$ cat src/rtl/atm_multi_session_ctrl.sv
// Multi-account ATM session controller: card acceptance, PIN check with lockout,
// per-session withdrawal limit, idle timeout and a registered pulse interface.
module atm_multi_session_ctrl #(
  parameter int NUM_CARDS      = 8,
  parameter int CARD_WIDTH     = 3,
  parameter int PASSWORD_WIDTH = 4,
  parameter int BALANCE_WIDTH  = 20,
  parameter int PIN_BASE       = 5,
  parameter int INIT_BALANCE   = 1000,
  parameter int MAX_ATTEMPTS   = 3,
  parameter int WD_LIMIT       = 500,
  parameter int TIMEOUT_CYCLES = 1024
) (
  input  logic                      clk,
  input  logic                      rst,
  input  logic                      card_insert,
  input  logic [CARD_WIDTH-1:0]     card_number,
  input  logic                      password_valid,
  input  logic [PASSWORD_WIDTH-1:0] password_input,
  input  logic                      language,
  input  logic                      op_valid,
  input  logic [1:0]                operation,
  input  logic [BALANCE_WIDTH-1:0]  value,
  input  logic                      another_valid,
  input  logic                      another_service,
  output logic                      card_present,
  output logic                      card_eject,
  output logic                      lang_sel,
  output logic [BALANCE_WIDTH-1:0]  updated_balance,
  output logic                      op_done,
  output logic                      error,
  output logic                      wrong_psw,
  output logic                      card_locked,
  output logic                      timeout
);

  localparam int BW = BALANCE_WIDTH;
  localparam int TW = $clog2(TIMEOUT_CYCLES + 1);
  localparam int AW = $clog2(MAX_ATTEMPTS + 1);

  typedef enum logic [1:0] {IDLE, PIN, MENU, ANOTHER} state_t;

  function automatic logic [PASSWORD_WIDTH-1:0] pin_of(input int idx);
    return PASSWORD_WIDTH'(PIN_BASE + idx);
  endfunction

  state_t                  state, state_next;
  logic [TW-1:0]           timer;
  logic [AW-1:0]           attempts;
  logic [BW-1:0]           withdrawn;
  logic [CARD_WIDTH-1:0]   cur;
  logic [NUM_CARDS-1:0]    locked;
  logic [BW-1:0]           balance [NUM_CARDS];

  logic          card_ok, ins_locked, start_ok, pin_ok, last_try, accept, expire;
  logic [BW-1:0] bal_cur;
  logic [BW:0]   dep_sum, wd_sum;
  logic          dep_ok, wd_ok;

  logic          eject_n, error_n, op_done_n, wrong_n, lock_n, timeout_n;
  logic          upd_we, bal_we, wd_we, lock_set;
  logic [BW-1:0] upd_new;

  assign card_ok    = int'(card_number) < NUM_CARDS;
  assign ins_locked = card_ok && locked[card_number];
  assign start_ok   = card_insert && card_ok && !ins_locked;
  assign pin_ok     = password_input == pin_of(int'(cur));
  assign last_try   = (int'(attempts) + 1) >= MAX_ATTEMPTS;
  assign bal_cur    = balance[cur];
  // One extra bit exposes deposit overflow and keeps the limit sum exact.
  assign dep_sum    = {1'b0, bal_cur} + {1'b0, value};
  assign dep_ok     = !dep_sum[BW];
  assign wd_sum     = {1'b0, withdrawn} + {1'b0, value};
  assign wd_ok      = (value <= bal_cur) && (wd_sum <= (BW+1)'(WD_LIMIT));

  // Only the strobe belonging to the current state counts; others are dropped.
  assign accept = (state == IDLE    && card_insert)    ||
                  (state == PIN     && password_valid) ||
                  (state == MENU    && op_valid)       ||
                  (state == ANOTHER && another_valid);
  assign expire = (state != IDLE) && !accept && (timer == TW'(TIMEOUT_CYCLES - 1));

  always_ff @(posedge clk or posedge rst) begin
    if (rst) state <= IDLE;
    else     state <= state_next;
  end

  always_comb begin
    state_next = state;
    unique case (state)
      IDLE:    if (start_ok) state_next = PIN;
      PIN:     if (password_valid) begin
                 if (pin_ok)        state_next = MENU;
                 else if (last_try) state_next = IDLE;
               end
      MENU:    if (op_valid) state_next = (operation == 2'b11) ? IDLE : ANOTHER;
      ANOTHER: if (another_valid) state_next = another_service ? MENU : IDLE;
      default: state_next = IDLE;
    endcase
    if (expire) state_next = IDLE;
  end

  always_comb begin
    eject_n   = 1'b0;
    error_n   = 1'b0;
    op_done_n = 1'b0;
    wrong_n   = 1'b0;
    lock_n    = 1'b0;
    timeout_n = 1'b0;
    upd_we    = 1'b0;
    bal_we    = 1'b0;
    wd_we     = 1'b0;
    lock_set  = 1'b0;
    upd_new   = bal_cur;
    unique case (state)
      IDLE: if (card_insert) begin
        if (!card_ok)        begin error_n = 1'b1; eject_n = 1'b1; end
        else if (ins_locked) begin lock_n  = 1'b1; eject_n = 1'b1; end
      end
      PIN: if (password_valid && !pin_ok) begin
        wrong_n = 1'b1;
        if (last_try) begin lock_n = 1'b1; eject_n = 1'b1; lock_set = 1'b1; end
      end
      MENU: if (op_valid) begin
        unique case (operation)
          2'b00: begin op_done_n = 1'b1; upd_we = 1'b1; end
          2'b01: if (dep_ok) begin
                   op_done_n = 1'b1; upd_we = 1'b1; bal_we = 1'b1;
                   upd_new   = dep_sum[BW-1:0];
                 end else error_n = 1'b1;
          2'b10: if (wd_ok) begin
                   op_done_n = 1'b1; upd_we = 1'b1; bal_we = 1'b1; wd_we = 1'b1;
                   upd_new   = bal_cur - value;
                 end else error_n = 1'b1;
          default: eject_n = 1'b1;
        endcase
      end
      ANOTHER: if (another_valid && !another_service) eject_n = 1'b1;
      default: ;
    endcase
    if (expire) begin timeout_n = 1'b1; eject_n = 1'b1; end
  end

  for (genvar g = 0; g < NUM_CARDS; g++) begin : g_acct
    always_ff @(posedge clk or posedge rst) begin
      if (rst) begin
        balance[g] <= BW'(INIT_BALANCE);
        locked[g]  <= 1'b0;
      end else if (cur == CARD_WIDTH'(g)) begin
        if (bal_we)   balance[g] <= upd_new;
        if (lock_set) locked[g]  <= 1'b1;
      end
    end
  end

  always_ff @(posedge clk or posedge rst) begin
    if (rst) begin
      timer           <= '0;
      attempts        <= '0;
      withdrawn       <= '0;
      cur             <= '0;
      lang_sel        <= 1'b0;
      card_present    <= 1'b0;
      updated_balance <= '0;
      card_eject      <= 1'b0;
      error           <= 1'b0;
      op_done         <= 1'b0;
      wrong_psw       <= 1'b0;
      card_locked     <= 1'b0;
      timeout         <= 1'b0;
    end else begin
      card_present <= (state_next != IDLE);
      card_eject   <= eject_n;
      error        <= error_n;
      op_done      <= op_done_n;
      wrong_psw    <= wrong_n;
      card_locked  <= lock_n;
      timeout      <= timeout_n;
      // An accepted strobe beats a simultaneous expiry because expire excludes accept.
      if (accept || state_next != state || state == IDLE) timer <= '0;
      else                                                 timer <= timer + TW'(1);
      if (state == IDLE && start_ok) begin
        cur       <= card_number;
        lang_sel  <= language;
        attempts  <= '0;
        withdrawn <= '0;
      end
      if (state == PIN && password_valid) attempts <= pin_ok ? '0 : attempts + AW'(1);
      if (upd_we) updated_balance <= upd_new;
      if (wd_we)  withdrawn <= wd_sum[BW-1:0];
    end
  end

endmodule

$ cat config.mk
export PLATFORM = asap7
export DESIGN_NAME = atm_multi_session_ctrl
export DESIGN_NICKNAME = d
export VERILOG_FILES = /design/src/rtl/atm_multi_session_ctrl.sv
export SDC_FILE = /design/constraint.sdc
export NUM_CORES = 1
export LEC_CHECK = 0
export BUFFER_PORTS_ARGS = -buffer_cell BUFx2_ASAP7_75t_R
export CAP_MARGIN = 20
export CORE_MARGIN = 1.5
export CORE_UTILIZATION = 45
export CORNER = BC
export DETAILED_ROUTE_END_ITERATION = 8
export MAX_ROUTING_LAYER = M5
export PLACE_DENSITY_LB_ADDON = 0.05
export SETUP_SLACK_MARGIN = 50.0
export SLEW_MARGIN = 25
export SYNTH_ARGS = -nofsm -noshare
export SYNTH_HDL_FRONTEND = slang
export SYNTH_SLANG_ARGS = --single-unit
$ cat constraint.sdc
# times in ps, capacitances in fF
create_clock -name clk -period 1910 [get_ports clk]
set_input_delay 95.5 -clock clk [delete_from_list [all_inputs] [get_ports clk]]
set_output_delay 95.5 -clock clk [all_outputs]
set_load 2 [all_outputs]
$ cat asap7_excerpts/config.mk
# Excerpt of asap7/config.mk
# The design's config.mk overrides what is set with ?=.
export DONT_USE_CELLS          = *x1p*_ASAP7* *xp*_ASAP7*
export DONT_USE_CELLS          += SDF* ICG*
export PLACE_DENSITY ?= 0.60
export MIN_ROUTING_LAYER       ?= M2
export MIN_CLK_ROUTING_LAYER   ?= M4
export MAX_ROUTING_LAYER       ?= M7
$ cat asap7_excerpts/tech.lef
# Excerpt of asap7/lef/asap7_tech_1x_201209.lef
LAYER M2
  TYPE ROUTING ;
  DIRECTION HORIZONTAL ;
  WIDTH 0.018 ;
  PITCH 0.045 0.036 ;
END M2
LAYER M3
  TYPE ROUTING ;
  DIRECTION VERTICAL ;
  PITCH 0.036 ;
  WIDTH 0.018 ;
END M3
LAYER M4
  TYPE ROUTING ;
  DIRECTION HORIZONTAL ;
  PITCH 0.048 ;
  WIDTH 0.024 ;
END M4
LAYER M5
  TYPE ROUTING ;
  DIRECTION VERTICAL ;
  PITCH 0.048 ;
  WIDTH 0.024 ;
END M5
LAYER M6
  TYPE ROUTING ;
  DIRECTION HORIZONTAL ;
  PITCH 0.064 ;
  WIDTH 0.032 ;
END M6
LAYER M7
  TYPE ROUTING ;
  DIRECTION VERTICAL ;
  PITCH 0.064 ;
  WIDTH 0.032 ;
  TYPE ROUTING ;
  DIRECTION VERTICAL ;
END M7
# Excerpt of asap7/lef/asap7sc7p5t_28_R_1x_220121a.lef
SITE asap7sc7p5t
  CLASS CORE ;
  SIZE 0.054 BY 0.270 ;
END asap7sc7p5t
$ cat asap7_excerpts/setRC.tcl
# Excerpt of asap7/setRC.tcl
# kohm/um and fF/um, for estimates until the routed wires are extracted.
set_layer_rc -layer M2 -resistance 4.62311E-02 -capacitance 1.84542E-01
set_layer_rc -layer M3 -resistance 3.63251E-02 -capacitance 1.53955E-01
set_layer_rc -layer M4 -resistance 2.03083E-02 -capacitance 1.89434E-01
set_layer_rc -layer M5 -resistance 1.93005E-02 -capacitance 1.71593E-01
set_layer_rc -layer M6 -resistance 1.18619E-02 -capacitance 1.76146E-01
set_layer_rc -layer M7 -resistance 1.25311E-02 -capacitance 1.47030E-01
set_wire_rc -signal -resistance 3.23151E-02 -capacitance 1.73323E-01
set_wire_rc -clock -resistance 5.13971E-02 -capacitance 1.44549E-01
$ cat asap7_excerpts/cells.lib
/* Parts of the Liberty data used for synthesis and timing (excerpt, values as in the source).
   Cells: for some kinds of gate, the type with the most instances after synthesis (run 1). It also
   covers part of the worst setup path after layout (run 1). Some of that path's arcs have their
   delay table, in full. Units and nominal conditions, the same in each file, are given once.
   Everything else is left out. */
/* asap7/lib/NLDM/asap7sc7p5t_INVBUF_RVT_FF_nldm_220122.lib.gz */
library (asap7sc7p5t_INVBUF_RVT_FF_nldm_211120) {
  delay_model : table_lookup;
  capacitive_load_unit (1,ff);
  leakage_power_unit : "1pW";
  time_unit : "1ps";
  voltage_unit : "1V";
  nom_temperature : 0;
  nom_voltage : 0.77;
  operating_conditions (PVT_0P77V_0C) {
    process : 1;
    temperature : 0;
    voltage : 0.77;
  }
  cell (INVx1_ASAP7_75t_R) {
    area : 0.04374;
    leakage_power () {
      value : 32.6162;
    }
    pin (Y) {
      direction : output;
      function : "!A";
    }
    pin (A) {
      direction : input;
      capacitance : 0.683716;
      rise_capacitance : 0.683678;
      fall_capacitance : 0.683716;
    }
  }
}
/* asap7/lib/NLDM/asap7sc7p5t_OA_RVT_FF_nldm_211120.lib.gz */
library (asap7sc7p5t_OA_RVT_FF_nldm_211120) {
  lu_table_template (delay_template_7x7_x1) {
    variable_1 : input_net_transition;
    variable_2 : total_output_net_capacitance;
  }
  cell (OA21x2_ASAP7_75t_R) {
    area : 0.10206;
    leakage_power () {
      value : 118.393;
    }
    pin (Y) {
      direction : output;
      function : "(A1 * B) + (A2 * B)";
    }
    pin (A1) {
      direction : input;
      capacitance : 0.618357;
      rise_capacitance : 0.61012;
      fall_capacitance : 0.618357;
    }
    pin (A2) {
      direction : input;
      capacitance : 0.64849;
      rise_capacitance : 0.64849;
      fall_capacitance : 0.648421;
    }
    pin (B) {
      direction : input;
      capacitance : 0.636321;
      rise_capacitance : 0.636321;
      fall_capacitance : 0.629252;
    }
  }
  cell (OA31x2_ASAP7_75t_R) {
    area : 0.2187;
    pin (Y) {
      direction : output;
      function : "(A1 * B1) + (A2 * B1) + (A3 * B1)";
      timing () {
        related_pin : "A2";
        timing_sense : positive_unate;
        timing_type : combinational;
        cell_rise (delay_template_7x7_x1) {
          index_1 ("5, 10, 20, 40, 80, 160, 320");
          index_2 ("1.44, 2.88, 5.76, 11.52, 23.04, 46.08, 92.16");
          values ( \
            "19.4808, 22.2113, 26.7857, 34.9397, 50.399, 80.8977, 141.731", \
            "20.7572, 23.5001, 28.0835, 36.2286, 51.6879, 82.193, 143.021", \
            "23.7169, 26.425, 31.002, 39.1537, 54.6175, 85.1224, 145.956", \
            "28.6597, 31.4174, 36.0283, 44.1448, 59.6204, 90.1022, 150.946", \
            "35.4879, 38.3288, 42.979, 51.1985, 66.8201, 97.3709, 158.22", \
            "44.9275, 48.0804, 52.866, 61.1982, 76.7234, 107.439, 168.484", \
            "58.7708, 62.1751, 67.3784, 75.8754, 91.5315, 122.068, 182.979" \
          );
        }
      }
    }
    pin (A1) {
      direction : input;
      capacitance : 0.976859;
      rise_capacitance : 0.958731;
      fall_capacitance : 0.976859;
    }
    pin (A2) {
      direction : input;
      capacitance : 0.981166;
      rise_capacitance : 0.965254;
      fall_capacitance : 0.981166;
    }
    pin (A3) {
      direction : input;
      capacitance : 1.15869;
      rise_capacitance : 1.15869;
      fall_capacitance : 1.1571;
    }
    pin (B1) {
      direction : input;
      capacitance : 0.556164;
      rise_capacitance : 0.556164;
      fall_capacitance : 0.54864;
    }
  }
}
/* asap7/lib/NLDM/asap7sc7p5t_SIMPLE_RVT_FF_nldm_211120.lib.gz */
library (asap7sc7p5t_SIMPLE_RVT_FF_nldm_250407) {
  lu_table_template (delay_template_7x7) {
    variable_1 : input_net_transition;
    variable_2 : total_output_net_capacitance;
  }
  cell (AND2x2_ASAP7_75t_R) {
    area : 0.08748;
    cell_leakage_power : 91.3895;
    leakage_power () {
      value : 91.3895;
    }
    pin (Y) {
      direction : output;
      function : "(A * B)";
    }
    pin (A) {
      direction : input;
      capacitance : 0.565527;
      rise_capacitance : 0.565527;
      fall_capacitance : 0.554236;
    }
    pin (B) {
      direction : input;
      capacitance : 0.577011;
      rise_capacitance : 0.576139;
      fall_capacitance : 0.577011;
    }
  }
  cell (NAND2x1_ASAP7_75t_R) {
    area : 0.08748;
    cell_leakage_power : 73.0228;
    leakage_power () {
      value : 73.0228;
    }
    pin (Y) {
      direction : output;
      function : "(!A) + (!B)";
    }
    pin (A) {
      direction : input;
      capacitance : 1.07898;
      rise_capacitance : 1.07898;
      fall_capacitance : 1.04531;
    }
    pin (B) {
      direction : input;
      capacitance : 1.08055;
      rise_capacitance : 1.07894;
      fall_capacitance : 1.08055;
    }
  }
  cell (NOR3x2_ASAP7_75t_R) {
    area : 0.2916;
    pin (Y) {
      direction : output;
      function : "(!A * !B * !C)";
      timing () {
        related_pin : "A";
        timing_sense : negative_unate;
        timing_type : combinational;
        cell_fall (delay_template_7x7) {
          index_1 ("5, 10, 20, 40, 80, 160, 320");
          index_2 ("1.44, 2.88, 5.76, 11.52, 23.04, 46.08, 92.16");
          values ( \
            "6.8736, 8.78423, 12.3652, 19.2429, 32.7934, 59.7337, 113.56", \
            "8.31206, 10.2311, 13.8524, 20.7942, 34.3865, 61.3881, 115.228", \
            "10.2493, 12.7746, 16.8942, 23.8987, 37.5592, 64.5868, 118.51", \
            "12.8707, 16.1355, 21.4776, 29.9639, 43.8891, 71.0152, 125.013", \
            "16.5309, 20.7167, 27.6834, 38.7476, 55.9961, 83.9249, 137.911", \
            "21.755, 27.2284, 36.1958, 50.6947, 73.3796, 108.117, 163.877", \
            "29.2134, 36.3377, 48.2366, 66.9949, 96.6545, 142.219, 212.179" \
          );
        }
      }
    }
    pin (A) {
      direction : input;
      capacitance : 2.90047;
      rise_capacitance : 2.90047;
      fall_capacitance : 2.88995;
    }
    pin (B) {
      direction : input;
      capacitance : 2.83544;
      rise_capacitance : 2.73629;
      fall_capacitance : 2.83544;
    }
    pin (C) {
      direction : input;
      capacitance : 2.63188;
      rise_capacitance : 2.52492;
      fall_capacitance : 2.63188;
    }
  }
}
/* asap7/lib/NLDM/asap7sc7p5t_SEQ_RVT_FF_nldm_220123.lib */
library (asap7sc7p5t_SEQ_RVT_FF_nldm_220123) {
  cell (DFFASRHQNx1_ASAP7_75t_R) {
    area : 0.37908;
    leakage_power () {
      value : 190.671;
    }
    pin (QN) {
      direction : output;
      function : "IQN";
    }
    pin (CLK) {
      direction : input;
      capacitance : 0.503152;
      rise_capacitance : 0.503152;
      fall_capacitance : 0.502958;
    }
    pin (D) {
      direction : input;
      capacitance : 0.623429;
      rise_capacitance : 0.623429;
      fall_capacitance : 0.620511;
    }
    pin (RESETN) {
      direction : input;
      capacitance : 0.802909;
      rise_capacitance : 0.802909;
      fall_capacitance : 0.800303;
    }
    pin (SETN) {
      direction : input;
      capacitance : 1.16446;
      rise_capacitance : 1.16211;
      fall_capacitance : 1.16446;
    }
    ff (IQN,IQNN) {
      clear : "!SETN";
      clocked_on : "CLK";
      next_state : "!D";
      preset : "!RESETN";
    }
  }
}
# == Yosys cells after proc, flatten, opt, wreduce, memory -nomap -nowiden ==
# Index checks and enable logic that the tools add are counted.
# op_classes
addsub,7
n_lt_le_gt_ge,5
n_eq_ne,16
n_mux,56
bitwise,1
n_reduce_logical,44
# op_table
op,count
20-bit two-way mux,8
20-bit binary-select mux with 3-bit select,1
20-bit by 20-bit adder with 21-bit output,2
20-bit one-hot mux with 2 select lines,1
2-bit AND reduction,16
1-bit two-way mux,26
2-bit two-way mux,12
21-bit by 9-bit <= comparator with 1-bit output (second input constant),1
20-bit <= comparator,1
20-bit subtractor,1
3-bit equality test (second input constant),4
11-bit by 1-bit adder with 11-bit output (second input constant),1
11-bit by 10-bit equality test with 1-bit output (second input constant),1
1-bit logical AND,11
11-bit two-way mux,1
2-bit equality test (second input constant),4
2-bit one-hot mux with 4 select lines,1
2-bit nonzero test,4
3-bit by 2-bit equality test with 1-bit output (second input constant),2
1-bit one-hot mux with 2 select lines,3
1-bit logical OR,5
3-bit by 3-bit adder with 4-bit output (first input constant),1
2-bit by 1-bit equality test with 1-bit output (second input constant),2
4-bit equality test,1
15 further kinds,19
# word_totals
reg_bits,234
out_inout_bits,28
elab_cells,159

# == Longest topological paths before layout ==
# Gate-level depths: netlist (run 1).
# depth
word_depth,13
depth_mapped,22
depth_no_buf,16

# == Least setup slack after synthesis (run 1) ==
# No wires, ideal clock.
# synth_path
kind,input to register
from,input value[0]
to,register balance[120] (netlist bit)
setup_time_ps,14.7
arrival_ps,465.9
required_time_ps,1895.3
slack_ps,1429.5
stages,17
n_path_buf,4
cell_sequence,BUFx2 NAND2x1 FAx1 MAJx2 OA211x2 OA211x2 BUFx3 OAI21x1 XNOR2x2 OR4x1 OR4x1 OR3x2 AO21x1 BUFx2 BUFx2 NAND2x1 OA21x2
# synth_via
elab_chain_cells,8
elab_cells_between_ends,17
cone_classes,add/sub: 3; order compare: 2; mux: 10; reduce/logical: 2
# synth_lines
element,line,text
"start, declared",23,"input logic [BALANCE_WIDTH-1:0] value,"
20-bit by 20-bit adder with 21-bit output,73,"assign wd_sum = {1'b0, withdrawn} + {1'b0, value};"
21-bit by 9-bit <= comparator with 1-bit output,74,assign wd_ok = (value <= bal_cur) && (wd_sum <= (BW+1)'(WD_LIMIT));
1-bit logical AND,74,
1-bit two-way mux,131,2'b10: if (wd_ok) begin
1-bit one-hot mux with 2 select lines,125,unique case (operation)
1-bit two-way mux,124,MENU: if (op_valid) begin
1-bit two-way mux,115,unique case (state)
2-bit AND reduction (no source line),n/a,
"end signal, assigned by index",147,balance[g] <= BW'(INIT_BALANCE);
"end signal, assigned by index",150,if (bal_we) balance[g] <= upd_new;
"end, declared",53,logic [BW-1:0] balance [NUM_CARDS];
# Parallel ways exist; a longest one is shown, timed or not.
# A chain may end at the register's enable or synchronous reset.

# == Worst setup path in the final report (run 1) ==
# layout_path
from,register cur[1]
to,register updated_balance[7]
# layout_via
elab_chain_cells,10
elab_cells_between_ends,18
cone_classes,add/sub: 2; order compare: 1; mux: 13; bitwise: 1; reduce/logical: 1
# layout_lines
element,line,text
"start, declared",51,logic [CARD_WIDTH-1:0] cur;
"start signal, assigned",183,cur <= card_number;
3-bit inverter with 4-bit output (implied by the code) *,69,assign bal_cur = balance[cur];
20-bit binary-select mux with 3-bit select *,69,
20-bit two-way mux (implied by the code) * (2 in a row),69,
20-bit <= comparator,74,
1-bit logical AND,74,
1-bit two-way mux / 20-bit two-way mux (equally long branches),131,
1-bit one-hot mux with 3 select lines / 20-bit one-hot mux with 2 select lines (equally long branches),125,
1-bit two-way mux / 20-bit two-way mux (equally long branches),124,
1-bit two-way mux / 20-bit two-way mux (equally long branches),115,
"end signal, assigned",189,if (upd_we) updated_balance <= upd_new;
"end, declared",29,"output logic [BALANCE_WIDTH-1:0] updated_balance,"
# Every way passes the cells marked *; elsewhere a longest branch is shown, timed or not. The select of a mux whose other input is x is not followed.

# == Cells and area after synthesis (run 1), for the excerpt's cell types ==
# synth_cell_usage
cell_type,count,area_um2
NAND2x1,228,19.945
DFFASRHQNx1,223,84.535
OA21x2,184,18.779
AND2x2,152,13.297
INVx1,131,5.730
OA31x2,5,1.094
NOR3x2,1,0.292
types not in the excerpt (48),862,96.213
all cells,1786,239.885

# == Cell delays on the worst setup path of the routed design (run 1) ==
# With extracted wires. A load is pins plus wire; the timer also models wire resistance, so a delay can differ from the table's value at that load.
# layout_launch
kind,register to register
launch_clock_arrival_ps,64.4
# layout_path_arcs
cell_type,pins,edges,input_wire_delay_ps,in_slew_ps,fanout,load_cap_fF,cell_delay_ps,out_arrival_ps
DFFASRHQNx1,CLK -> QN,rise -> rise,0.0,10.9,1,0.86,39.4,103.8
BUFx3,A -> Y,rise -> rise,0.1,14.1,21,20.18,30.5,134.4
BUFx3,A -> Y,rise -> rise,1.2,46.4,42,40.97,53.4,188.9
BUFx3,A -> Y,rise -> rise,1.4,92.1,53,46.93,50.6,241.0
AND2x2,A -> Y,rise -> rise,15.3,118.4,1,0.74,23.8,280.1
AO21x1,B -> Y,rise -> rise,0.1,8.6,1,0.82,11.7,291.8
OA222x2,C1 -> Y,rise -> rise,0.1,10.8,1,1.12,25.6,317.5
AOI21x1,A2 -> Y,rise -> fall,0.0,11.0,4,7.52,20.2,337.7
FAx1,B -> CON,fall -> rise,1.6,67.0,3,4.08,51.0,390.3
OA31x2,A1 -> Y,rise -> rise,0.2,69.8,1,1.04,35.5,426.1
OA31x2,A2 -> Y,rise -> rise,0.1,9.5,3,3.52,24.3,450.5
AOI21x1,A1 -> Y,rise -> fall,0.2,16.1,2,1.78,11.5,462.1
AO221x2,A1 -> Y,fall -> fall,0.1,15.2,4,4.27,31.9,494.2
AO211x2,A1 -> Y,fall -> fall,0.7,18.6,6,5.77,25.3,520.1
NOR2x1,A -> Y,fall -> rise,0.9,19.5,15,14.55,44.4,565.4
NOR3x2,A -> Y,rise -> fall,1.9,98.0,28,30.85,63.8,631.1
INVx1,A -> Y,fall -> rise,7.4,107.6,13,14.24,73.0,711.5
OA22x2,A2 -> Y,rise -> rise,5.2,108.3,1,0.70,30.8,747.5
# layout_path_end
arrival_ps,747.6
required_time_ps,1958.9
slack_ps,1211.3

==> impl_metrics.py, run 1 <==
metrics = {
    "detailed_routing": {
        "ant_nets": 0,
        "dr.pass1.iters": 4,
        "wl_m2_mm": 2.71,
        "drc": 0,
        "wl_m4_um": 547,
        "wl_m3_mm": 2.96,
        "drt_iter0_drc": 409,
        "via_count": 17926,
        "detail_route.vias_per_cell": 8.25,
        "wl_mm": 6.36,
        "wl_per_cell_um": 2.93,
    },
    "timing": {
        "hold_viol_final": 0,
        "skew_ps": 9.33,
        "finalSetupTns_ps": 0,
        "grt_setup_unrepaired": "false",
        "min_period_ps": 699,
        "relSlewSlack": 0.292,
        "worst_hold_slack_ps": 37.4,
        "period_share": 0.366,
        "slew_viol_final": 0,
        "setup_viol": 0,
        "fmax_mhz": 1430,
        "worst_pin_slew_ps": 226,
    },
    "critical_path": {
        "max_stage_delay_ps": 73,
        "r2r_slack_ps": 1211,
        "start_kind": "flop",
        "cp_max_fo": 53,
        "cp.arrival_ps": 748,
        "crit_family": "compound AO/OA/AOI/OAI gates",
        "slowest_stage": "INVx1",
        "crit_chain": "BUFx3 -> BUFx3 -> BUFx3 -> AND2x2 -> AO21x1 -> OA222x2 -> AOI21x1 -> FAx1 -> OA31x2 -> OA31x2 -> AOI21x1 -> AO221x2 -> AO211x2 -> NOR2x1 -> NOR3x2 -> INVx1 -> OA22x2",
        "crit_path_frequent_cell": "BUFx3",
        "critPathBufInv": 4,
        "required_ps": 1959,
        "endpoint_kind": "flop",
        "crit_type": "flop to flop",
    },
    "cells_and_area": {
        "nFillCells": 2847,
        "ff_latch_area_um2": 84.5,
        "antenna_cells": 0,
        "drive_gt1_frac": 0.334,
        "syn_to_final_growth_pct": 7.72,
        "multi_input_area_um2": 139,
        "num-nets-final": 2037,
    },
    "cts": {
        "cts_max_level": 1,
        "clockBufferDepth": 3,
        "postCtsSetupBuffers": 0,
        "cts-resized-gates": 0,
        "cts_tree": "built",
        "numCtsBuffers": 15,
        "clock_sinks": 223,
        "cts_hold_buf": 0,
        "clk_latency_ps": 68,
        "cts-root-buf": "BUFx8",
        "path_clk_slew_ps": 12,
    },
    "logic_synthesis": {
        "yosysSeqAreaShare": 0.352,
        "synth_most_common_cell": "NAND2x1",
        "synth_area_leaders": "DFFASRHQNx1 35%, NAND2x1 8.3%, OA21x2 7.8%",
        "synth_top_area_cell": "DFFASRHQNx1",
        "synth.distinct_cells": 55,
        "syn_area_um2": 240,
        "synthTopCellsByCount": "228 x NAND2x1, 223 x DFFASRHQNx1, 184 x OA21x2",
        "synth_top_area_frac": 0.352,
        "synth-seq-cells": 223,
        "synthCells": 1786,
        "synth_ff_type": "DFFASRHQNx1",
        "synthArstFlopShare": 1.00,
        "ys_warn_count": 1,
        "avgSynthCellArea_um2": 0.134,
    },
    "hold_path": {
        "hold_class": "flop to flop",
    },
    "floorplan": {
        "die_h_um": 26.1,
        "coreArea_um2": 529,
        "fp.dieW_um": 26.1,
        "fp.dieArea_um2": 681,
        "initial_core_util": 0.453,
        "ios": 65,
        "row_count": 85,
    },
    "pwr": {
        "comb_power_share": 0.618,
        "vdd_drop_max_v": 0.00105,
        "power.switching_mw": 0.432,
        "p_leak_nw": 155,
        "p_per_area_nw_per_um2": 3860,
        "power.internal_mw": 0.565,
        "power_frac_clock": 0.143,
        "seq_power_share": 0.240,
        "switching_share": 0.433,
    },
    "grt": {
        "grt.overflow.total": 0,
        "grt_pass1_vias": 15403,
        "track_usage": 0.143,
        "grt_max_degree": 107,
        "grt_pass1_wl_mm": 9.32,
    },
    "flow_run": {
        "maxCapViolCount": 0,
    },
    "placement": {
        "dp_hpwl_mm": 4.59,
        "gp_congestion": 0.678,
        "port-buffer-count": 64,
    },
    "run_status": {
        "status": "completed",
    },
}
==> cells in the final DEF, fill, tap and decap left out, types with 5 or more instances in the layout <==
| master | synthesis | final |
|---|---|---|
| AOI211x1 | 14 | 14 |
| AND2x2 | 152 | 152 |
| AO32x1 | 17 | 17 |
| AO22x1 | 10 | 10 |
| BUFx3 | 31 | 8 |
| OA31x2 | 5 | 5 |
| FAx1 | 5 | 5 |
| OA211x2 | 50 | 50 |
| AO221x1 | 16 | 16 |
| BUFx10 | 0 | 8 |
| NOR2x1 | 20 | 20 |
| INVx1 | 131 | 130 |
| AOI221x1 | 8 | 8 |
| AO21x1 | 110 | 110 |
| AND5x1 | 7 | 7 |
| OR4x1 | 19 | 19 |
| OR2x2 | 25 | 25 |
| AOI21x1 | 43 | 43 |
| OA21x2 | 184 | 184 |
| AND3x1 | 94 | 94 |
| OR3x1 | 62 | 62 |
| NAND3x1 | 11 | 11 |
| BUFx2 | 75 | 66 |
| BUFx16f | 0 | 13 |
| NOR3x1 | 6 | 6 |
| XNOR2x2 | 49 | 49 |
| AO31x2 | 8 | 8 |
| OA22x2 | 13 | 13 |
| AND4x1 | 35 | 35 |
| AO211x2 | 5 | 5 |
| OAI21x1 | 35 | 35 |
| XOR2x2 | 8 | 8 |
| TIEHIx1 | 1 | 223 |
| NAND2x1 | 228 | 228 |
| MAJx2 | 33 | 33 |
| DFFASRHQNx1 | 223 | 223 |
| BUFx6f | 8 | 6 |
| AOI22x1 | 10 | 10 |
==> cell families after synthesis <==
kind of cell	after synthesis	synth area share
buf+inv	252	0.0673
compound gates	542	0.262
xor+xnor	58	0.0388
other cells	1	0.000182
flops	223	0.352
simple gates	672	0.257
fa+ha+maj	38	0.0223
==> stage by stage <==
step	utilization	area (µm²)	worst slack (ps)	power [mW]	std cells
floorplan	-	250	1184	0.797	2008
global placement	0.472	250	1224	0.851	2134
CTS	0.485	257	1215	0.995	2165
detailed placement	0.475	251	1219	0.853	2141
global route	0.488	258	1187	1.03	2172
finish	0.488	258	1211	0.997	2172
==> area by class of cell <==
class / instances / share of cell area
Multi-Input combinational cell: 1310 / 0.539
Inverter: 134 / 0.0230
Clock buffer: 19 / 0.0191
Tap cell: 170 / 0.0192
Tie cell: 223 / 0.0377
Sequential cell: 223 / 0.327
Timing Repair Buffer: 88 / 0.0326
Clock inverter: 5 / 0.00276
==> power groups by stage <==
stage	clock network, mW	registers (mW)	logic [mW]
finish	0.142	0.239	0.616
global route	0.149	0.241	0.639
CTS	0.144	0.239	0.612
detailed placement	0	0.243	0.610
global placement	0	0.243	0.609
floorplan	0	0.243	0.554
==> metal layers <==
| metal | track usage | share of wire |
|---|---|---|
| M4 | 0.0213 | 0.086 |
| M6 | - | 0 |
| M7 | - | 0 |
| M3 | 0.211 | 0.47 |
| M2 | 0.286 | 0.43 |
| M5 | 0.0176 | 0.022 |
==> registers in the layout, summed over array words and instances, names as in the netlist, 2 cells and up <==
register / count
attempts: 2
balance: 160
cur: 3
locked: 8
state: 2
timer: 11
updated_balance: 20
withdrawn: 9
==> worst register-to-register path, stage delays in order, from the launching register on <==
cell and delay (ps):
DFFASRHQNx1 39, BUFx3 31, BUFx3 55, BUFx3 52
AND2x2 39, AO21x1 12, OA222x2 26, AOI21x1 20
FAx1 53, OA31x2 36, OA31x2 24, AOI21x1 12
AO221x2 32, AO211x2 26, NOR2x1 45, NOR3x2 66
INVx1 80, OA22x2 36
==> path summary, 6_finish.rpt <==
check	startpoint	endpoint	depth (start not counted)
max in group asynchronous	rst	balance[145]$_DFFE_PP1P_	4
setup / recovery	cur[1]$_DFFE_PP0P_	updated_balance[7]$_DFFE_PP0P_	17
hold reg to reg	locked[0]$_DFFE_PP0P_	locked[0]$_DFFE_PP0P_	1
min in group asynchronous	rst	balance[73]$_DFFE_PP0P_	2
hold / removal	locked[0]$_DFFE_PP0P_	locked[0]$_DFFE_PP0P_	1
setup reg to reg	cur[1]$_DFFE_PP0P_	updated_balance[7]$_DFFE_PP0P_	17
No activity file was read; power rests on OpenSTA's default activity.
==> run 2: changes to the inputs <==
Settings changed: ABC_AREA set to 1.
Clock period 1910 ps to 675 ps, I/O delays scaled along.
==> run 2 against run 1 <==
  * Area after synthesis increased by 9.6%
  * Highest routed layer unchanged
  * Largest power group unchanged
  * Cell area up 9.0%
  * Non-clock buffer count is 13 higher
  * Largest cell class unchanged
  * Sequential power increased to 3.1 times the previous value
  * Setup slack worse by 1100 ps
  * Global-route usage down 1.3 points
  * Synthesized cell count increased by 18%
  * Flip-flop and latch count stayed put
==> impl_metrics.py, run 2 <==
metrics = {
    "timing": {
        "layout_setup_ws_ps": 77.5,
        "fmax_mhz": 1670,
        "period_share": 0.885,
        "worst_hold_slack_ps": 4.36,
        "worst_pin_slew_ps": 205,
        "hold_viol_final": 0,
        "relSlewSlack": 0.360,
        "setup_viol": 0,
        "finalSetupTns_ps": 0,
        "skew_ps": 8.27,
        "grt_setup_unrepaired": "false",
        "slew_viol_final": 0,
        "min_period_ps": 598,
    },
    "cells_and_area": {
        "top_register": "balance",
        "reg_top3": "balance (160), updated_balance (20), timer (11)",
        "fin_util": 0.486,
        "final_common_cell": "NOR2x1",
        "instances_no_fill": 2523,
        "stdcell_area_um2": 282,
        "num-nets-final": 2381,
        "drive_gt1_frac": 0.122,
        "nFillCells": 3175,
        "final_cell_mix": "375 x NOR2x1, 362 x INVx1, 322 x AOI21x1, 223 x DFFASRHQNx1, 223 x TIEHIx1",
        "largest_reg_flops": 160,
        "syn_to_final_growth_pct": 7.13,
        "antenna_cells": 0,
    },
    "logic_synthesis": {
        "synthTopCellsByCount": "375 x NOR2x1, 363 x INVx1, 322 x AOI21x1",
        "synth_top_area_frac": 0.321,
        "synth_ff_type": "DFFASRHQNx1",
        "synth.distinct_cells": 39,
        "avgSynthCellArea_um2": 0.125,
        "yosysSeqAreaShare": 0.321,
        "ys_warn_count": 1,
        "synthArstFlopShare": 1.00,
        "synthCells": 2104,
        "synth_area_leaders": "DFFASRHQNx1 32%, AOI21x1 14%, NOR2x1 12%",
        "syn_area_um2": 263,
        "synth_most_common_cell": "NOR2x1",
        "synth-seq-cells": 223,
        "synth_top_area_cell": "DFFASRHQNx1",
    },
    "floorplan": {
        "fp.dieArea_um2": 738,
        "ios": 65,
        "row_count": 89,
        "coreArea_um2": 580,
        "die_h_um": 27.2,
        "fp.dieW_um": 27.2,
        "initial_core_util": 0.453,
    },
    "flow_run": {
        "maxCapViolCount": 0,
    },
    "placement": {
        "gp_congestion": 0.686,
        "dpl_cell_area_um2": 275,
        "dp_hpwl_mm": 4.67,
        "port-buffer-count": 64,
        "place_inst": 2489,
        "pre_cts_slack_ps": 97.1,
    },
    "detailed_routing": {
        "wl_mm": 6.11,
        "via_count": 18171,
        "wl_per_cell_um": 2.42,
        "drc": 0,
        "ant_nets": 0,
        "detail_route.vias_per_cell": 7.20,
        "drt_iter0_drc": 232,
        "wl_m2_mm": 2.69,
        "dr.pass1.iters": 3,
        "wl_m3_mm": 2.88,
        "wl_m4_um": 437,
    },
    "critical_path": {
        "critPathBufInv": 3,
        "cp_max_fo": 40,
        "endpoint_kind": "flop",
        "slowest_stage": "DFFASRHQNx1",
        "crit_chain": "INVx2 -> BUFx3 -> NOR2x1 -> OAI21x1 -> AO21x1 -> AOI21x1 -> FAx1 -> AOI21x1 -> OAI21x1 -> OAI21x1 -> AOI21x1 -> OAI21x1 -> NAND2x1 -> AOI21x1 -> NOR2x2 -> AND3x1 -> BUFx3 -> NOR2x1 -> AOI21x1",
        "start_kind": "flop",
        "max_stage_delay_ps": 56,
        "required_ps": 722,
        "cp.arrival_ps": 644,
        "crit_type": "flop to flop",
        "crit_path_frequent_cell": "AOI21x1",
        "crit_family": "compound AO/OA/AOI/OAI gates",
    },
    "cts": {
        "postCtsSetupBuffers": 0,
        "cts-root-buf": "BUFx8",
        "clockBufferDepth": 3,
        "clk_latency_ps": 69,
        "clock_sinks": 223,
        "path_clk_slew_ps": 13,
        "cts_max_level": 1,
        "cts_tree": "built",
        "numCtsBuffers": 15,
    },
    "pwr": {
        "total_power_mw": 3.42,
        "p_per_area_nw_per_um2": 12100,
        "vdd_drop_max_v": 0.00310,
        "p_leak_nw": 142,
    },
    "grt": {
        "grt_max_degree": 108,
        "grt_pass1_vias": 16267,
        "track_usage": 0.130,
        "grt_pass1_wl_mm": 9.38,
        "grt.overflow.total": 0,
    },
    "hold_path": {
        "hold_class": "input port to async pin",
    },
    "run_status": {
        "status": "completed",
    },
}
## run 2: repair_timing
action	CTS	global route
hold buffers	7	2
endpoints found under the hold margin	10	14
gates resized for setup	0	0
## run 2: worst paths after layout
path	from	to	slack [ps]	cells after the start
max in group asynchronous	rst	balance[46]$_DFFE_PP1P_	501	7
min reg2reg	locked[2]$_DFFE_PP0P_	locked[2]$_DFFE_PP0P_	47	2
min in group clk	card_number[0]	cur[0]$_DFFE_PP0P_	6	3
max reg2reg	cur[0]$_DFFE_PP0P_	balance[80]$_DFFE_PP0P_	77	19
max	cur[0]$_DFFE_PP0P_	balance[80]$_DFFE_PP0P_	77	19
min	rst	updated_balance[2]$_DFFE_PP0P_	4	5
## run 2: area by class of cell
class | count | area, µm² | share of cell area
Sequential cell | 223 | 84.5 | 0.300
Clock inverter | 5 | 0.510 | 0.00181
Clock buffer | 18 | 4.86 | 0.0172
Tap cell | 178 | 5.19 | 0.0184
Tie cell | 223 | 9.75 | 0.0346
Inverter | 376 | 16.8 | 0.0596
Multi-Input combinational cell | 1399 | 151 | 0.538
Timing Repair Buffer | 101 | 8.65 | 0.0307
## run 2: logic make-up (layout without fill, tap and decap cells)
kind of cell    count (synthesis)  after routing  share of synthesized area
fa+ha+maj                      11             11                    0.00688
buf+inv                       481            500                      0.103
simple gates                  670            670                      0.241
other cells                     1            223                   0.000166
xor+xnor                       68             68                     0.0415
compound gates                650            650                      0.286
flops                         223            223                      0.321
## run 2: power by group
group / internal, mW / total, mW / leakage, nW / switching [mW]
Sequential: 0.633 / 0.732 / 23.6 / 0.0992
Clock: 0.207 / 0.399 / 5.20 / 0.192
Combinational: 0.773 / 2.28 / 114 / 1.51
## run 2: worst min-delay path: stages
cell   delay (ps)
BUFx2          10
BUFx2          12
BUFx2          12
BUFx2          15
INVx5          11
## run 2: layer usage
layer / share of wire / up-vias / track usage
M1: - / 6903 / -
M2: 0.44 / 10449 / 0.263
M3: 0.47 / 764 / 0.194
M4: 0.072 / 55 / 0.0158
M5: 0.018 / 0 / 0.0126
M6: 0 / 0 / -
M7: 0 / - / -
==> run 3: changes to the inputs <==
Settings changed: HOLD_SLACK_MARGIN set to 8.0.
==> run 3 against run 2 <==
  * Cell area grew 0.21%
  * Critical path type unchanged
  * Total power is essentially flat
  * Non-clock buffer count grew 8
  * Critical endpoint unchanged
  * Largest cell class unchanged
  * Via count shrank 0.11%
  * Clock power is essentially flat
  * Highest routed layer unchanged
  * Global-route usage is essentially flat
  * Clock-buffer cell count is the same
  * Die area is the same
  * Combinational power is essentially flat
==> impl_metrics.py, run 3 (synthesized netlist as in run 2, its figures left out) <==
metrics = {
    "run_status": {
        "status": "completed",
    },
    "cts": {
        "numCtsBuffers": 15,
        "clock_sinks": 223,
        "postCtsSetupBuffers": 0,
        "clk_latency_ps": 69,
        "path_clk_slew_ps": 13,
        "cts_max_level": 1,
        "cts_tree": "built",
        "clockBufferDepth": 3,
        "cts-root-buf": "BUFx8",
    },
    "timing": {
        "fmax_mhz": 1670,
        "grt_setup_unrepaired": "false",
        "hold_viol_final": 0,
        "worst_pin_slew_ps": 204,
        "skew_ps": 8.12,
        "finalSetupTns_ps": 0,
        "period_share": 0.887,
        "min_period_ps": 598,
        "slew_viol_final": 0,
        "relSlewSlack": 0.362,
        "setup_viol": 0,
    },
    "cells_and_area": {
        "largest_reg_flops": 160,
        "reg_top3": "balance (160), updated_balance (20), timer (11)",
        "syn_to_final_growth_pct": 7.35,
        "instances_no_fill": 2531,
        "antenna_cells": 0,
        "num-nets-final": 2389,
        "nFillCells": 3181,
        "final_cell_mix": "375 x NOR2x1, 362 x INVx1, 322 x AOI21x1, 223 x DFFASRHQNx1, 223 x TIEHIx1",
        "drive_gt1_frac": 0.125,
        "top_register": "balance",
        "final_common_cell": "NOR2x1",
    },
    "critical_path": {
        "endpoint_kind": "flop",
        "crit_type": "flop to flop",
        "slowest_stage": "DFFASRHQNx1",
        "start_kind": "flop",
        "max_stage_delay_ps": 64,
        "cp_max_fo": 40,
        "crit_chain": "BUFx6f -> BUFx6f -> OAI21x1 -> INVx1 -> OAI21x1 -> NAND2x1 -> FAx1 -> AOI21x1 -> OAI21x1 -> OAI21x1 -> AOI21x1 -> OAI21x1 -> NAND2x1 -> AOI21x1 -> NOR2x2 -> AND3x1 -> BUFx3 -> NOR2x1 -> AOI21x1",
        "crit_path_frequent_cell": "OAI21x1",
        "cp.arrival_ps": 647,
        "required_ps": 723,
    },
    "floorplan": {
        "fp.dieArea_um2": 738,
        "coreArea_um2": 580,
        "die_h_um": 27.2,
        "initial_core_util": 0.453,
        "row_count": 89,
        "fp.dieW_um": 27.2,
        "ios": 65,
    },
    "detailed_routing": {
        "detail_route.vias_per_cell": 7.17,
        "ant_nets": 0,
        "wl_m3_mm": 2.88,
        "wl_mm": 6.11,
        "via_count": 18151,
        "drc": 0,
        "drt_iter0_drc": 235,
        "dr.pass1.iters": 4,
        "wl_m2_mm": 2.66,
        "wl_per_cell_um": 2.41,
        "wl_m4_um": 460,
    },
    "grt": {
        "grt_pass1_vias": 16306,
        "grt_pass1_wl_mm": 9.38,
        "grt_max_degree": 108,
        "grt.overflow.total": 0,
        "track_usage": 0.130,
    },
    "placement": {
        "port-buffer-count": 64,
        "dp_hpwl_mm": 4.67,
        "gp_congestion": 0.686,
        "place_inst": 2489,
    },
    "pwr": {
        "p_per_area_nw_per_um2": 12100,
        "vdd_drop_max_v": 0.00310,
        "p_leak_nw": 143,
    },
    "hold_path": {
        "hold_class": "input port to flop",
    },
    "flow_run": {
        "maxCapViolCount": 0,
    },
}
[run 3: path summary, 6_finish.rpt]
check	cells after the start	slack, ps	start	to
max	19	77	cur[1]$_DFFE_PP0P_	balance[80]$_DFFE_PP0P_
min in group asynchronous	6	17	rst	updated_balance[2]$_DFFE_PP0P_
min	4	13	password_input[2]	wrong_psw$_DFF_PP0_
max in group asynchronous	8	484	rst	balance[46]$_DFFE_PP1P_
max reg2reg	19	77	cur[1]$_DFFE_PP0P_	balance[80]$_DFFE_PP0P_
min reg2reg	2	47	locked[2]$_DFFE_PP0P_	locked[2]$_DFFE_PP0P_
[run 3: stage by stage]
stage / hold slack [ps] / power (mW) / utilization / worst slack [ps] / cell area (µm²)
floorplan: 36.7 / 2.77 / - / 219 / 273
global placement: 46.8 / 3.01 / 0.474 / 100 / 275
detailed placement: 46.9 / 3.02 / 0.474 / 97.1 / 275
CTS: 8.04 / 3.43 / 0.485 / 91.4 / 281
global route: 11.5 / 3.56 / 0.487 / 55.4 / 282
finish: 13.0 / 3.42 / 0.487 / 76.5 / 282
[run 3: what timing repair did]
item | 4_1_cts | 5_1_grt
gates resized for setup | 0 | 0
endpoints found under the hold margin | 19 | 16
hold buffers | 14 | 3
[run 3: layout make-up]
| type | instances | area [µm²] | share of cell area |
|---|---|---|---|
| clock inverters | 5 | 0.510 | 0.00181 |
| flip-flops and latches | 223 | 84.5 | 0.299 |
| clock buffers | 18 | 4.86 | 0.0172 |
| inverters | 376 | 16.8 | 0.0595 |
| repair buffers | 109 | 9.23 | 0.0327 |
| tie cells | 223 | 9.75 | 0.0346 |
| well taps | 178 | 5.19 | 0.0184 |
| multi-input cells | 1399 | 151 | 0.536 |
[run 3: layer usage]
metal | global-route usage | share of wire
M5 | 0.0126 | 0.018
M6 | - | 0
M2 | 0.263 | 0.44
M4 | 0.0158 | 0.075
M3 | 0.194 | 0.47
M7 | - | 0
[run 3: where the power goes]
part / internal, mW / total, mW / switching [mW]
clock: 0.207 / 0.399 / 0.192
combinational: 0.777 / 2.29 / 1.51
sequential: 0.633 / 0.732 / 0.0991
total: 1.62 / 3.42 / 1.80
[run 3: critical path: cells and delay by family (launching register included)]
kind | cells | cell delay (ps)
flops | 1 | 64
simple gates | 5 | 141
compound gates | 9 | 141
buf+inv | 4 | 124
fa+ha+maj | 1 | 41
